<file path="src/rtl/chunked_adder_unit_if.sv">
// chunked_adder_unit_if
// Operand/result bundle and Start/Busy/Done handshake for chunked_adder_unit.
//   Rs, Rd  : operands A and B
//   Mode    : 00 ADD, 01 ADC, 10 SUB, 11 INC
//   Start   : request, honoured only while the unit is idle
//   Busy    : operation in flight
//   Done    : one-cycle pulse when Out/Ccr are updated
//   Out     : registered result
//   Ccr     : registered flags {C, N, Z}
// master = requester (execute-stage controller), slave = adder unit.
interface chunked_adder_unit_if #(
  parameter int WIDTH = 16
);
  logic [WIDTH-1:0] Rs;
  logic [WIDTH-1:0] Rd;
  logic [1:0]       Mode;
  logic             Start;
  logic             Busy;
  logic             Done;
  logic [WIDTH-1:0] Out;
  logic [2:0]       Ccr;

  modport master (
    output Rs, Rd, Mode, Start,
    input  Busy, Done, Out, Ccr
  );

  modport slave (
    input  Rs, Rd, Mode, Start,
    output Busy, Done, Out, Ccr
  );
endinterface

</file>
<file path="src/rtl/chunked_adder_unit.sv">
// chunked_adder_unit
// Multi-cycle add/subtract unit: adds two WIDTH-bit operands CHUNK bits per
// cycle, rippling the carry between slices, then updates Out and Ccr.
//   clk  : clock, rising edge
//   rst  : synchronous active-high reset
//   bus  : chunked_adder_unit_if slave (Rs, Rd, Mode, Start in;
//          Busy, Done, Out, Ccr out)
//
// state  | meaning
// -------+---------------------------------------------------------------
// S_IDLE | waiting for Start; Out/Ccr hold the last result
// S_BUSY | one slice per cycle, r_idx = slice in progress (0..N-1)
module chunked_adder_unit #(
  parameter int WIDTH = 16,
  parameter int CHUNK = 4
) (
  input  logic                 clk,
  input  logic                 rst,
  chunked_adder_unit_if.slave  bus
);
  localparam int N     = WIDTH / CHUNK;
  localparam int IDX_W = (N > 1) ? $clog2(N) : 1;

  typedef enum logic {
    S_IDLE = 1'b0,
    S_BUSY = 1'b1
  } state_t;

  state_t           r_state;
  logic [WIDTH-1:0] r_a;
  logic [WIDTH-1:0] r_b;
  logic [WIDTH-1:0] r_partial;
  logic [WIDTH-1:0] r_out;
  logic [IDX_W-1:0] r_idx;
  logic             r_carry;
  logic             r_sub;
  logic             r_busy;
  logic             r_done;
  logic [2:0]       r_ccr;

  int               w_off;
  logic [CHUNK:0]   w_sum;
  logic [WIDTH-1:0] w_result;
  logic             w_last;
  logic             w_c_flag;

  always_comb begin
    w_off    = int'(r_idx) * CHUNK;
    w_sum    = {1'b0, r_a[w_off +: CHUNK]} + {1'b0, r_b[w_off +: CHUNK]}
             + {{CHUNK{1'b0}}, r_carry};
    // Partial result with the current slice merged in, so the final cycle
    // can load Out directly without an extra write-back cycle.
    w_result = r_partial;
    w_result[w_off +: CHUNK] = w_sum[CHUNK-1:0];
    w_last   = (r_idx == IDX_W'(N - 1));
    // SUB is computed as A + ~B + 1; its carry-out is the inverse of borrow.
    w_c_flag = r_sub ? ~w_sum[CHUNK] : w_sum[CHUNK];
  end

  always_ff @(posedge clk) begin
    if (rst) begin
      r_state   <= S_IDLE;
      r_a       <= '0;
      r_b       <= '0;
      r_partial <= '0;
      r_out     <= '0;
      r_idx     <= '0;
      r_carry   <= 1'b0;
      r_sub     <= 1'b0;
      r_busy    <= 1'b0;
      r_done    <= 1'b0;
      r_ccr     <= 3'b000;
    end else begin
      r_done <= 1'b0;
      case (r_state)
        S_IDLE: begin
          if (bus.Start) begin
            r_a       <= bus.Rs;
            r_idx     <= '0;
            r_partial <= '0;
            r_sub     <= (bus.Mode == 2'b10);
            r_busy    <= 1'b1;
            r_state   <= S_BUSY;
            case (bus.Mode)
              2'b00: begin
                r_b     <= bus.Rd;
                r_carry <= 1'b0;
              end
              2'b01: begin
                // r_ccr here already reflects a result completed on the
                // previous edge, so chained ADC in the Done cycle works.
                r_b     <= bus.Rd;
                r_carry <= r_ccr[2];
              end
              2'b10: begin
                r_b     <= ~bus.Rd;
                r_carry <= 1'b1;
              end
              default: begin
                r_b     <= '0;
                r_carry <= 1'b1;
              end
            endcase
          end
        end
        S_BUSY: begin
          r_partial <= w_result;
          r_carry   <= w_sum[CHUNK];
          if (w_last) begin
            r_out   <= w_result;
            r_ccr   <= {w_c_flag, w_result[WIDTH-1], (w_result == '0)};
            r_done  <= 1'b1;
            r_busy  <= 1'b0;
            r_state <= S_IDLE;
          end else begin
            r_idx <= r_idx + IDX_W'(1);
          end
        end
        default: r_state <= S_IDLE;
      endcase
    end
  end

  assign bus.Busy = r_busy;
  assign bus.Done = r_done;
  assign bus.Out  = r_out;
  assign bus.Ccr  = r_ccr;
endmodule

</file>
<file path="src/flat_wrapper.sv">
// flat-port wrapper written by rule: the top's interface ports become plain ports
module chunked_adder_unit_flat 
#(
  parameter int WIDTH = 16,
  parameter int CHUNK = 4
)
  (clk, rst, bus_Rs, bus_Rd, bus_Mode, bus_Start, bus_Busy, bus_Done, bus_Out, bus_Ccr);
  chunked_adder_unit_if #(.WIDTH(WIDTH)) bus_i ();
  input  logic clk;
  input  logic rst;
  input wire logic [$bits(bus_i.Rs)-1:0] bus_Rs;
  input wire logic [$bits(bus_i.Rd)-1:0] bus_Rd;
  input wire logic [$bits(bus_i.Mode)-1:0] bus_Mode;
  input wire logic [$bits(bus_i.Start)-1:0] bus_Start;
  output wire logic [$bits(bus_i.Busy)-1:0] bus_Busy;
  output wire logic [$bits(bus_i.Done)-1:0] bus_Done;
  output wire logic [$bits(bus_i.Out)-1:0] bus_Out;
  output wire logic [$bits(bus_i.Ccr)-1:0] bus_Ccr;
  assign bus_i.Rs = bus_Rs;
  assign bus_i.Rd = bus_Rd;
  assign bus_i.Mode = bus_Mode;
  assign bus_i.Start = bus_Start;
  assign bus_Busy = bus_i.Busy;
  assign bus_Done = bus_i.Done;
  assign bus_Out = bus_i.Out;
  assign bus_Ccr = bus_i.Ccr;
  chunked_adder_unit #(.WIDTH(WIDTH), .CHUNK(CHUNK)) u_core (.clk(clk), .rst(rst), .bus(bus_i));
endmodule
</file>
<file path="config.mk">
export PLATFORM = asap7
export DESIGN_NAME = chunked_adder_unit_flat
export DESIGN_NICKNAME = d
export VERILOG_FILES = /design/src/rtl/chunked_adder_unit_if.sv /design/src/rtl/chunked_adder_unit.sv /design/src/flat_wrapper.sv
export SDC_FILE = /design/constraint.sdc
export NUM_CORES = 1
export LEC_CHECK = 0
export ABC_AREA = 1
export ABC_CLOCK_PERIOD_IN_PS = 670
export BUFFER_PORTS_ARGS = -buffer_cell BUFx2_ASAP7_75t_R
export CORE_ASPECT_RATIO = 1.75
export CORE_MARGIN = 0.75
export CORE_UTILIZATION = 50
export CORNER = BC
export CTS_CLUSTER_DIAMETER = 15
export DETAILED_ROUTE_END_ITERATION = 10
export PLACE_DENSITY_LB_ADDON = 0.05
export RECOVER_POWER = 25
export SLEW_MARGIN = 20
export SYNTH_ARGS = -nofsm -noshare
export SYNTH_HDL_FRONTEND = slang
export SYNTH_SLANG_ARGS = --single-unit
export TNS_END_PERCENT = 30
</file>
<file path="constraint.sdc">
# times in ps, capacitances in fF
create_clock -name clk -period 670 [get_ports clk]
set_input_delay 100.5 -clock clk [delete_from_list [all_inputs] [get_ports clk]]
set_output_delay 100.5 -clock clk [all_outputs]
set_load 1 [all_outputs]
</file>
== Word-level counts from Yosys, hierarchy flattened ==
Index checks and enable logic that the tools add are counted.

* Register bits: 74
* Output and inout bits: 21

* Add/sub/neg operators: 4
* Equal/unequal tests: 6
* Shifts and indexed selects: 4
* Mux-type cells: 18
* Bitwise operators: 3
* Reduce and logical (&&, ||, !) cells: 8

{| class="wikitable"
|+ Operators by type and width
! cell !! number
|-
| one-hot mux 16 bit (2 select lines) || 2
|-
| negator 4 -> 33 bit || 1
|-
| variable shift 4 x 33 -> 16 bit, first input constant || 1
|-
| indexed part select 4 x 33 -> 16 bit || 1
|-
| indexed part select 16 x 5 -> 4 bit || 2
|-
| bitwise mux 16 bit || 1
|-
| zero test 16 bit || 1
|-
| two-way mux 16 bit || 1
|-
| NOT 16 bit || 1
|-
| one-hot mux 1 bit (2 select lines) || 4
|-
| AND reduction 2 bit || 4
|-
| two-way mux 1 bit || 7
|-
| inequality test 2 bit, second input constant || 3
|-
| adder 4 x 4 -> 5 bit || 1
|-
| adder 5 x 1 -> 5 bit || 1
|-
| == test 2 bit, second input constant || 2
|-
| two-way mux 2 bit || 2
|-
| one-hot mux 2 bit (2 select lines) || 1
|-
| OR reduction 2 bit || 2
|-
| adder 2 x 1 -> 2 bit, second input constant || 1
|-
| == test 2 x 1 -> 1 bit, second input constant || 1
|-
| zero test 2 bit || 1
|-
| NOT 1 bit || 2
|}

== Longest topological paths before layout ==
Gate-level depths: netlist (run 1).

* Depth after elaboration: 6
* Gate-level depth with buffers: 16

== Least setup slack after synthesis (run 1) ==
No wires, ideal clock.

* Kind: flip-flop to flip-flop
* Start: register u_core.r_idx[0]
* End: register u_core.r_ccr[0], in the netlist u_core.bus.Ccr[0]
* Setup time: 15.1 ps
* Arrival: 332.7 ps
* Setup slack: 322.2 ps
* Stages on the path, launching flop included: 17
* Buffers on the path: 1
* Clock period less this slack: 347.8 ps
* Path through: DFFHQNx1 INVx2 BUFx6f NOR2x2 INVx1 OAI22x1 AO221x1 FAx1 INVx1 FAx1 AND3x1 AO21x1 AND4x1 NAND2x1 AOI21x1 NAND3x1 OAI21x1

* Cells in the longest elaborated chain, start to end: 6
* Elaborated cells between the ends (all ways): 11

{| class="wikitable"
|+ Ends and longest elaborated chain
! element !! RTL line !! text
|-
| from (decl) || chunked_adder_unit.sv:34 || <nowiki>logic [IDX_W-1:0] r_idx;</nowiki>
|-
| from (signal assigned) || chunked_adder_unit.sv:116 || <nowiki>r_idx <= r_idx + IDX_W'(1);</nowiki>
|-
| indexed part select 16 x 5 -> 4 bit || chunked_adder_unit.sv:49 || <nowiki>w_sum = {1'b0, r_a[w_off +: CHUNK]} + {1'b0, r_b[w_off +: CHUNK]}</nowiki>
|-
| adder 4 x 4 -> 5 bit || chunked_adder_unit.sv:49 ||
|-
| adder 5 x 1 -> 5 bit || chunked_adder_unit.sv:50 || <nowiki>+ {{CHUNK{1'b0}}, r_carry};</nowiki>
|-
| indexed part select 4 x 33 -> 16 bit || chunked_adder_unit.sv:54 || <nowiki>w_result[w_off +: CHUNK] = w_sum[CHUNK-1:0];</nowiki>
|-
| bitwise mux 16 bit || chunked_adder_unit.sv:54 ||
|-
| zero test 16 bit || chunked_adder_unit.sv:111 || <nowiki>r_ccr <= {w_c_flag, w_result[WIDTH-1], (w_result == '0)};</nowiki>
|-
| to (signal assigned) || chunked_adder_unit.sv:111 ||
|-
| to (decl) || chunked_adder_unit.sv:39 || <nowiki>logic [2:0] r_ccr;</nowiki>
|}

Several ways; a longest one is shown, not always the timed one.
A chain may end at the register's enable or synchronous reset.

== Worst setup path in the final report (run 1) ==
Ends and elaborated chain as after synthesis.

==> out/qor.csv, run 1 <==
metric,value,unit
final net count,524,
drt drc,0,
Power Density,6530,nW/µm²
Clock Skew,3.69,ps
fraction of layout cells with a size suffix above 1,31.6,%
# Post-CTS Setup Buffers,0,
Seq. cell area,21.0,µm²
most frequent cells in the layout,"INVx1 (87), DFFHQNx1 (72), BUFx2 (57)",
capturing element type of the critical path,register,
gr usage total,9.23,%
max incr delay on CP,79,ps
syn nets,482,
Critical Path Fanout Max,13,
largest net degree at the start of global routing,46,
Syn Inst Count,443,
Core ar.,109,µm²
CP max-delay cell,DFFHQNx1,
Worst Max-Slew Pin Slew,248,ps
"Worst Setup Slack, final",240,ps
internal power,296,µW
clock power share,39.0,%
final setup fails,0,
starting density of the core,50.6,%
Num CTS Buffers,9,
Antenna Nets Post-Route,0,
Logic pwr share,17.3,%
Die H,15.4,µm
DR vias,3653,
Routed WL,1020,µm
relative slew slack,22.5,%
GRT overflow,0,
mapped cell area,54.9,µm²
Critical Path AT,470,ps
"flops & latches, synth",72,
diodes inserted,0,
setup slack at placement,240,ps
Pre-Repair DR Iteration Count,3,
outcome,finished clean,
Setup CP Type,register to register,
die area,145,µm²
final hold viol count,0,
Worst Hold Class,register to register,
footprint of the multi-input gates,27.6,µm²
crit path launch type,register,
H-tree Lvls,3,
# port buffers,57,
Core Rows,51,
post-DP HPWL,758,µm
synth unique cells,35,
Final Wtd Congestion,0.561,
die width,9.42,µm
placed cell areas,59.8,µm²
Filler Cells Inserted,628,
"CP delay by family, top",buffers and inverters,
DRT iter0 DRCs,75,
Sink Count,72,
CP bufs+invs,3,
Syn. warnings,1,
vias in the first global route,3628,
Max-Cap Viols,0,
required time worst endpoint,710,ps
Syn-to-layout area delta,13.5,%
Max Fclk,2330,MHz
critical-path cell list,INVx2 -> NOR2x2 -> INVx1 -> OAI22x1 -> AO221x1 -> FAx1 -> INVx1 -> FAx1 -> AND3x1 -> AO21x1 -> AND4x1 -> NAND2x1 -> AOI21x1 -> NAND3x1 -> OAI21x1,
CTS tree,done,
RSZ-0062 raised after global routing,false,
Worst Min Path Start,u_core.r_a[3],
Clock Latency Late Sink,48,ps
vias per inst,6.17,
worst setup path start,u_core.r_idx[0],
root buffer cell,BUFx4,
RR Startpoint,u_core.r_idx[0],
post-CTS resize count,0,
leakage power total,37.0,nW
Clock Pin Slew Worst Setup and Hold Paths,19,ps
clock buffer depth,2,
Psw,111,µW
fin crit period,430,ps
"most common cell after layout, fill and taps aside",INVx1,
final core occ,57.4,%
first-pass GRT wire length,1650,µm
syn_area_per_cell,0.124,µm²
hold_buf cts,0,
Final Max Tran Viols,0,
switching part of the total,27.3,%
post-synthesis sequential area ratio,38.2,%
maximum VDD drop,0.00123,V
wire length per cell,1.72,µm
sequential share of power,43.7,%
period utilization,64.2,%
final instance area,62.4,µm²
num ports,58,
final setup TNS,0,ps
-- worst paths after layout --
kind,end,slack [ps],depth (start not counted)
worst max-delay path,u_core.bus.Ccr[0],240,15
worst min-delay path,u_core.r_a[3],36,1
worst max register to register,u_core.bus.Ccr[0],240,15
worst min register to register,u_core.r_a[3],36,1
-- sequential cells by signal (all words and copies together), names as in the netlist --
name / cells
u_core.bus.Busy: 1
u_core.r_sub: 1
u_core.bus.Out: 15
u_core.r_state: 1
u_core.r_carry: 1
u_core.r_idx: 2
u_core.bus.Ccr: 3
u_core.bus.Done: 1
u_core.r_b: 16
u_core.r_partial: 15
u_core.r_a: 16
-- per-stage QoR --
step / hold slack, ps / cells / power (mW)
after floorplan: 34.6 / 443 / 0.244
after global placement: 35.8 / 576 / 0.254
after detailed placement: 36.0 / 576 / 0.254
after CTS: 36.4 / 592 / 0.409
after global routing: 38.0 / 592 / 0.417
final: 36.2 / 592 / 0.407
-- synth_stat cells --
| cell | n | area share (%) |
|---|---|---|
| NAND2x2 | 2 | 0.53 |
| AOI22x1 | 3 | 0.80 |
| INVx3 | 1 | 0.13 |
| NOR2x2 | 2 | 0.53 |
| OAI22x1 | 14 | 3.7 |
| NAND2x1 | 39 | 6.2 |
| XNOR2x1 | 1 | 0.32 |
| AO22x1 | 13 | 3.1 |
| FAx1 | 2 | 0.74 |
| NAND3x1 | 1 | 0.29 |
| XOR2x2 | 1 | 0.29 |
| AND4x1 | 1 | 0.19 |
| AND2x2 | 24 | 3.8 |
| BUFx2 | 21 | 2.8 |
| OA22x2 | 3 | 0.80 |
| OAI21x1 | 13 | 2.8 |
| DFFHQNx1 | 72 | 38 |
| BUFx3 | 2 | 0.32 |
| AND3x1 | 7 | 1.1 |
| XNOR2x2 | 1 | 0.29 |
| OA21x2 | 32 | 5.9 |
| AO21x1 | 14 | 2.2 |
| BUFx4f | 1 | 0.21 |
| OA211x2 | 11 | 2.3 |
| INVx11 | 1 | 0.35 |
| INVx2 | 1 | 0.11 |
| XOR2x1 | 1 | 0.32 |
| AND2x4 | 3 | 0.80 |
| AO32x1 | 1 | 0.21 |
| NOR2x1 | 39 | 6.2 |
| INVx1 | 87 | 6.9 |
| BUFx6f | 1 | 0.27 |
| AOI21x1 | 10 | 2.1 |
| BUFx12f | 1 | 0.48 |
| AO221x1 | 17 | 4.5 |
-- power by group through the flow --
stage	Combinational, mW	Clock, mW	Sequential [mW]
2_1_floorplan	0.0627	0	0.181
3_3_place_gp	0.0699	0	0.184
3_5_place_dp	0.0705	0	0.184
4_1_cts	0.0707	0.160	0.178
5_1_grt	0.0741	0.165	0.178
6_report	0.0706	0.159	0.178
-- cell type report --
class	instances	area share [%]
Clock buffer	13	3.62
Tap cell	102	4.77
Inverter	90	6.62
Timing Repair Buffer	57	6.66
Multi-Input combinational cell	255	44.2
Sequential cell	72	33.7
Clock inverter	3	0.444
-- routing by layer --
metal	up-vias	share of wire, %	routed length, µm	global-route usage [%]
M1	1513	-	-	-
M2	1969	37	376	17.6
M3	133	55	561	21.0
M4	38	4.6	47	2.54
M5	0	3.4	35	3.28
M6	0	0	0	0
M7	-	0	0	0
-- cell families (layout without fill, tap and decap cells) --
family	after synthesis	in the layout	synth area share, %
DFF	72	72	38.2
and+or+nand+nor	118	118	19.7
AOI/OAI and AO/OA	131	131	28.5
adders and majority gates	2	2	0.743
buffers and inverters	116	163	11.6
xor gates and xnor gates	4	4	1.22
Note: power is estimated with default switching activity, not from simulation.
==> run 2, diff against run 1 <==
--- a/config.mk
+++ b/config.mk
@@ -5,8 +5,8 @@
 export SDC_FILE = /design/constraint.sdc
 export NUM_CORES = 1
 export LEC_CHECK = 0
-export ABC_AREA = 1
-export ABC_CLOCK_PERIOD_IN_PS = 670
+export ABC_AREA = 0
+export ABC_CLOCK_PERIOD_IN_PS = 355
 export BUFFER_PORTS_ARGS = -buffer_cell BUFx2_ASAP7_75t_R
 export CORE_ASPECT_RATIO = 1.75
 export CORE_MARGIN = 0.75
==> constraint.sdc (replaced) <==
# times in ps, capacitances in fF
create_clock -name clk -period 355 [get_ports clk]
set_input_delay 53.25 -clock clk [delete_from_list [all_inputs] [get_ports clk]]
set_output_delay 53.25 -clock clk [all_outputs]
set_load 1 [all_outputs]
==> run 2 against run 1 <==
  * Via count increased by 3.0%
  * Maximum frequency is 29% higher
  * Area after synthesis increased by 2.3%
  * Hold slack got worse by 13 ps
  * Largest power group unchanged
==> out/qor.csv, run 2 <==
metric,value,unit
"flops & latches, synth",71,
Antenna Nets Post-Route,0,
clock buffer depth,2,
Filler Cells Inserted,653,
final setup fails,0,
relative slew slack,64.3,%
H-tree Lvls,3,
most frequent cells in the layout,"DFFHQNx1 (71), BUFx2 (59), NAND2x1 (53)",
post-CTS resize count,0,
Post-synth top cells,"DFFHQNx1 (71), NAND2x1 (54), OA211x2 (46), INVx1 (36), BUFx2 (26)",
DR vias,3762,
syn nets,454,
top post-synthesis cells by area,"DFFHQNx1 (37%), OA211x2 (9.5%), NAND2x1 (8.4%), AOI211x1 (5.3%), AO211x2 (4.2%)",
Clock Skew,4.01,ps
capturing element type of the critical path,register,
Num CTS Buffers,9,
Max-Cap Viols,0,
Synth area leader,DFFHQNx1,
Psw,207,µW
DRT iter0 DRCs,107,
most frequent cell after synthesis,DFFHQNx1,
max incr delay on CP,46,ps
"Worst Setup Slack, final",22.2,ps
final core occ,58.2,%
Critical Path AT,372,ps
Worst Hold Class,input port to register,
drt drc,0,
switching part of the total,26.7,%
leakage power total,39.3,nW
post-DP HPWL,847,µm
Core Rows,51,
starting density of the core,51.1,%
GRT overflow,0,
Syn. warnings,1,
RSZ-0062 raised after global routing,false,
Final Max Tran Viols,0,
root buffer cell,BUFx4,
setup slack at placement,19.4,ps
gr usage total,9.57,%
final instance area,64.0,µm²
Pre-Repair DR Iteration Count,4,
CP max-delay cell,FAx1,
hold_buf cts,0,
Worst Max-Slew Pin Slew,114,ps
maximum VDD drop,0.00305,V
share of the synthesized area in the top cell type,36.8,%
num ports,58,
internal power,569,µW
synth unique cells,35,
largest net degree at the start of global routing,34,
required time worst endpoint,394,ps
Max Fclk,3000,MHz
vias in the first global route,3752,
die width,9.51,µm
Power Density,12100,nW/µm²
die area,148,µm²
fraction of layout cells with a size suffix above 1,43.7,%
"most common cell after layout, fill and taps aside",DFFHQNx1,
period utilization,93.7,%
Post-synth ARST share,0,%
placed cell areas,61.6,µm²
Core ar.,110,µm²
fin crit period,333,ps
Die H,15.5,µm
Critical Path Fanout Max,28,
Syn-to-layout area delta,13.9,%
Final Wtd Congestion,0.584,
wire length per cell,1.92,µm
"Top FF cell, synth",DFFHQNx1,
Sink Count,71,
outcome,finished clean,
sequential share of power,42.9,%
CTS tree,done,
crit path launch type,register,
post-synthesis sequential area ratio,36.8,%
# Post-CTS Setup Buffers,0,
Routed WL,1100,µm
final net count,503,
Clock Pin Slew Worst Setup and Hold Paths,18,ps
# port buffers,57,
vias per inst,6.59,
Logic pwr share,20.6,%
syn_area_per_cell,0.135,µm²
Clock Latency Late Sink,48,ps
mapped cell area,56.2,µm²
Syn Inst Count,415,
final hold viol count,0,
clock power share,36.5,%
Setup CP Type,register to register,
first-pass GRT wire length,1760,µm
diodes inserted,0,
critical-path cell list,BUFx6f -> INVx5 -> OAI21x1 -> AO21x1 -> FAx1 -> INVx1 -> FAx1 -> AO21x1 -> OA211x2 -> AND5x1 -> AND3x1 -> AND4x1 -> AO32x1,
==> run 2: cell types whose count changed after synthesis, sizes merged, moves of 16 or more <==
cell | previous run | this run
INV | 90 | 38
OA21 | 32 | 16
NOR2 | 41 | 13
AOI211 | 0 | 17
OR3 | 0 | 16
OA211 | 11 | 46
==> run 2: critical path: cells and delay by family (launching register included) <==
family          cells  cell delay, ps
compound gates      5              89
simple gates        3              66
buf+inv             3              56
flops               1              40
fa+ha+maj           2              63
==> run 2: path summary, 6_finish.rpt <==
path                          start                end  slack (ps)  cells after the start
setup / recovery    u_core.r_idx[1]  u_core.bus.Ccr[0]          22                     13
hold reg to reg   u_core.bus.Out[3]  u_core.bus.Out[3]          35                      1
setup reg to reg    u_core.r_idx[1]  u_core.bus.Ccr[0]          22                     13
hold / removal            bus_Rs[2]      u_core.r_a[2]          24                      2
==> run 2: power groups by stage <==
stage / clock network, mW / logic, mW / registers (mW)
after floorplan: 0 / 0.139 / 0.340
after global placement: 0 / 0.159 / 0.344
after detailed placement: 0 / 0.160 / 0.344
after CTS: 0.286 / 0.160 / 0.333
after global routing: 0.295 / 0.167 / 0.334
final: 0.284 / 0.160 / 0.333
==> run 2: cell type report <==
type	instances	area (µm²)	share of cell area [%]
Timing Repair Buffer	70	5.32	8.31
Multi-Input combinational cell	274	30.9	48.2
Clock buffer	14	2.26	3.53
Inverter	38	1.74	2.71
Tap cell	102	2.97	4.65
Sequential cell	71	20.7	32.3
Clock inverter	2	0.146	0.228
==> run 2: logic make-up after synthesis <==
kind of cell / share of synthesized area [%]
buffers and inverters: 8.33
adder cells (fa/ha/maj): 1.19
AO/OA/AOI/OAI: 31.4
XOR/XNOR: 2.00
AND/OR/NAND/NOR: 20.3
flip-flops: 36.8
==> run 2: through the flow <==
stage / hold WS [ps] / power [mW] / cells / TNS (ps)
CTS: 23.6 / 0.779 / 571 / 0
finish: 23.6 / 0.776 / 571 / 0
global placement: 34.9 / 0.503 / 555 / 0
floorplan: 34.0 / 0.480 / 415 / -28.7
global route: 21.6 / 0.795 / 571 / 0
detailed placement: 35.0 / 0.504 / 555 / 0
==> run 2: metal layers <==
metal | GRT usage (%) | routed length [µm] | up-vias
M1 | - | - | 1543
M2 | 17.0 | 363 | 2031
M3 | 22.9 | 638 | 139
M4 | 2.18 | 48 | 49
M5 | 3.59 | 46 | 0
M6 | 0 | 0 | 0
M7 | 0 | 0 | -
==> run 3, diff against run 2 <==
--- a/config.mk
+++ b/config.mk
@@ -14,9 +14,8 @@
 export CORNER = BC
 export CTS_CLUSTER_DIAMETER = 15
 export DETAILED_ROUTE_END_ITERATION = 10
-export PLACE_DENSITY_LB_ADDON = 0.05
+export PLACE_DENSITY = 0.78
 export RECOVER_POWER = 25
-export SLEW_MARGIN = 20
 export SYNTH_ARGS = -nofsm -noshare
 export SYNTH_HDL_FRONTEND = slang
 export SYNTH_SLANG_ARGS = --single-unit
==> run 3 against run 2 <==
  * Non-clock buffer count did not move
  * Via count shrank 0.32%
  * Clock skew is 0.65 ps lower
  * Flip-flop and latch count unchanged
  * Clock power fell by 24%
  * Register-to-register slack hardly changed
  * Critical path depth unchanged
  * Sequential share of layout area grew 0.31 points
==> out/qor.csv, run 3 (synthesis gave the netlist of run 2 again) <==
metric,value,unit
num ports,58,
Clock Skew,3.36,ps
diodes inserted,0,
Setup CP Type,register to register,
Critical Path AT,372,ps
hold_buf cts,0,
drt drc,0,
first-pass GRT wire length,1690,µm
die area,148,µm²
wire length per cell,1.81,µm
capturing element type of the critical path,register,
clock buffer depth,2,
reg2reg path depth,13,
maximum VDD drop,0.00274,V
final instance area,63.4,µm²
Num CTS Buffers,9,
most frequent cells in the layout,"DFFHQNx1 (71), BUFx2 (59), NAND2x1 (53)",
"CP delay by family, top",simple AND/OR/NAND/NOR gates,
CP bufs+invs,3,
gr usage total,9.02,%
Worst Max-Slew Pin Slew,130,ps
Max Fclk,3000,MHz
Pre-Repair DR Iteration Count,4,
largest net degree at the start of global routing,34,
outcome,finished clean,
Worst Min Path Start,bus_Rs[2],
Final Max Tran Viols,0,
WHS Endpoint,u_core.r_a[2],
Filler Cells Inserted,615,
Core Rows,51,
Final Wtd Congestion,0.556,
R2R Setup Slk,21,ps
leakage power total,38.6,nW
final net count,503,
vias per inst,6.58,
fraction of layout cells with a size suffix above 1,43.6,%
final core occ,57.6,%
DR vias,3750,
Worst Hold Class,input port to register,
crit path launch type,register,
post-DP HPWL,812,µm
die width,9.51,µm
hold path depth,2,
# Post-CTS Setup Buffers,0,
period utilization,94.0,%
relative slew slack,59.5,%
Power Density,11200,nW/µm²
CTS tree,done,
Max-Cap Viols,0,
RR Startpoint,u_core.r_idx[1],
starting density of the core,51.1,%
Syn-to-layout area delta,12.8,%
"most common cell after layout, fill and taps aside",DFFHQNx1,
Clock Latency Late Sink,47,ps
footprint of the multi-input gates,30.9,µm²
top sig layer,M5,
Die H,15.5,µm
Seq. cell area,20.7,µm²
# port buffers,57,
root buffer cell,BUFx4,
Core ar.,110,µm²
post-CTS resize count,0,
Clock Pin Slew Worst Setup and Hold Paths,17,ps
required time worst endpoint,393,ps
RSZ-0062 raised after global routing,false,
Routed WL,1030,µm
setup slack at placement,20.3,ps
DRT iter0 DRCs,95,
final hold viol count,0,
Critical Path Fanout Max,28,
H-tree Lvls,3,
M2 Wirelength,340,µm
Routed M3 length,570,µm
Worst R2R End,u_core.bus.Ccr[0],
fin crit period,334,ps
routed wl M4,56,µm
max incr delay on CP,40,ps
GRT overflow,0,
critical-path cell list,BUFx6f -> NAND2x1 -> OA211x2 -> AO21x1 -> FAx1 -> INVx1 -> FAx1 -> BUFx3 -> AND5x1 -> AND5x1 -> AND3x1 -> AND4x1 -> AO32x1,
"Worst Setup Slack, final",21.2,ps
Antenna Nets Post-Route,0,
placed cell areas,61.7,µm²
vias in the first global route,3819,
CP max-delay cell,DFFHQNx1,
Sink Count,71,
final setup fails,0,
Fin Hold WS,24.7,ps
## run 3: changes by cell type in the layout (fill, tap and decap cells not counted)
cell / previous run / this run
BUFx4f: 2 / 1
BUFx24: 2 / 0
BUFx12: 1 / 2
BUFx6f: 1 / 2
## run 3: worst max path at each step
stage	slack (ps)	endpoint	cells past startpoint	startpoint
2_1_floorplan	-29	u_core.bus.Ccr[0]	15	u_core.r_idx[1]
4_1_cts	22	u_core.bus.Ccr[0]	13	u_core.r_idx[1]
6_report	21	u_core.bus.Ccr[0]	13	u_core.r_idx[1]
3_3_place_gp	22	u_core.bus.Ccr[0]	13	u_core.r_idx[1]
3_5_place_dp	20	u_core.bus.Ccr[0]	13	u_core.r_idx[1]
5_1_grt	9	u_core.bus.Ccr[0]	13	u_core.r_idx[1]
## run 3: through the flow
stage | instances | setup TNS (ps) | total power [mW]
2_1_floorplan | 415 | -28.7 | 0.480
3_3_place_gp | 555 | 0 | 0.501
3_5_place_dp | 555 | 0 | 0.503
4_1_cts | 570 | 0 | 0.711
5_1_grt | 570 | 0 | 0.726
6_report | 570 | 0 | 0.709
## run 3: report_power, final
group / total, mW / internal (mW) / switching (mW)
sequential: 0.333 / 0.320 / 0.0130
clock: 0.216 / 0.111 / 0.105
combinational: 0.160 / 0.0798 / 0.0801
total: 0.709 / 0.511 / 0.198
## run 3: final cells by class
class / count / area share, %
Multi-Input combinational cell: 274 / 48.7
Sequential cell: 71 / 32.7
Inverter: 38 / 2.74
Timing Repair Buffer: 70 / 8.51
Clock buffer: 13 / 2.48
Tap cell: 102 / 4.69
Clock inverter: 2 / 0.230
## run 3: layer usage
layer	global-route usage, %	vias to the layer above
M1	-	1542
M2	15.9	1982
M3	20.5	179
M4	2.29	47
M5	4.84	0
M6	0	0
M7	0	-
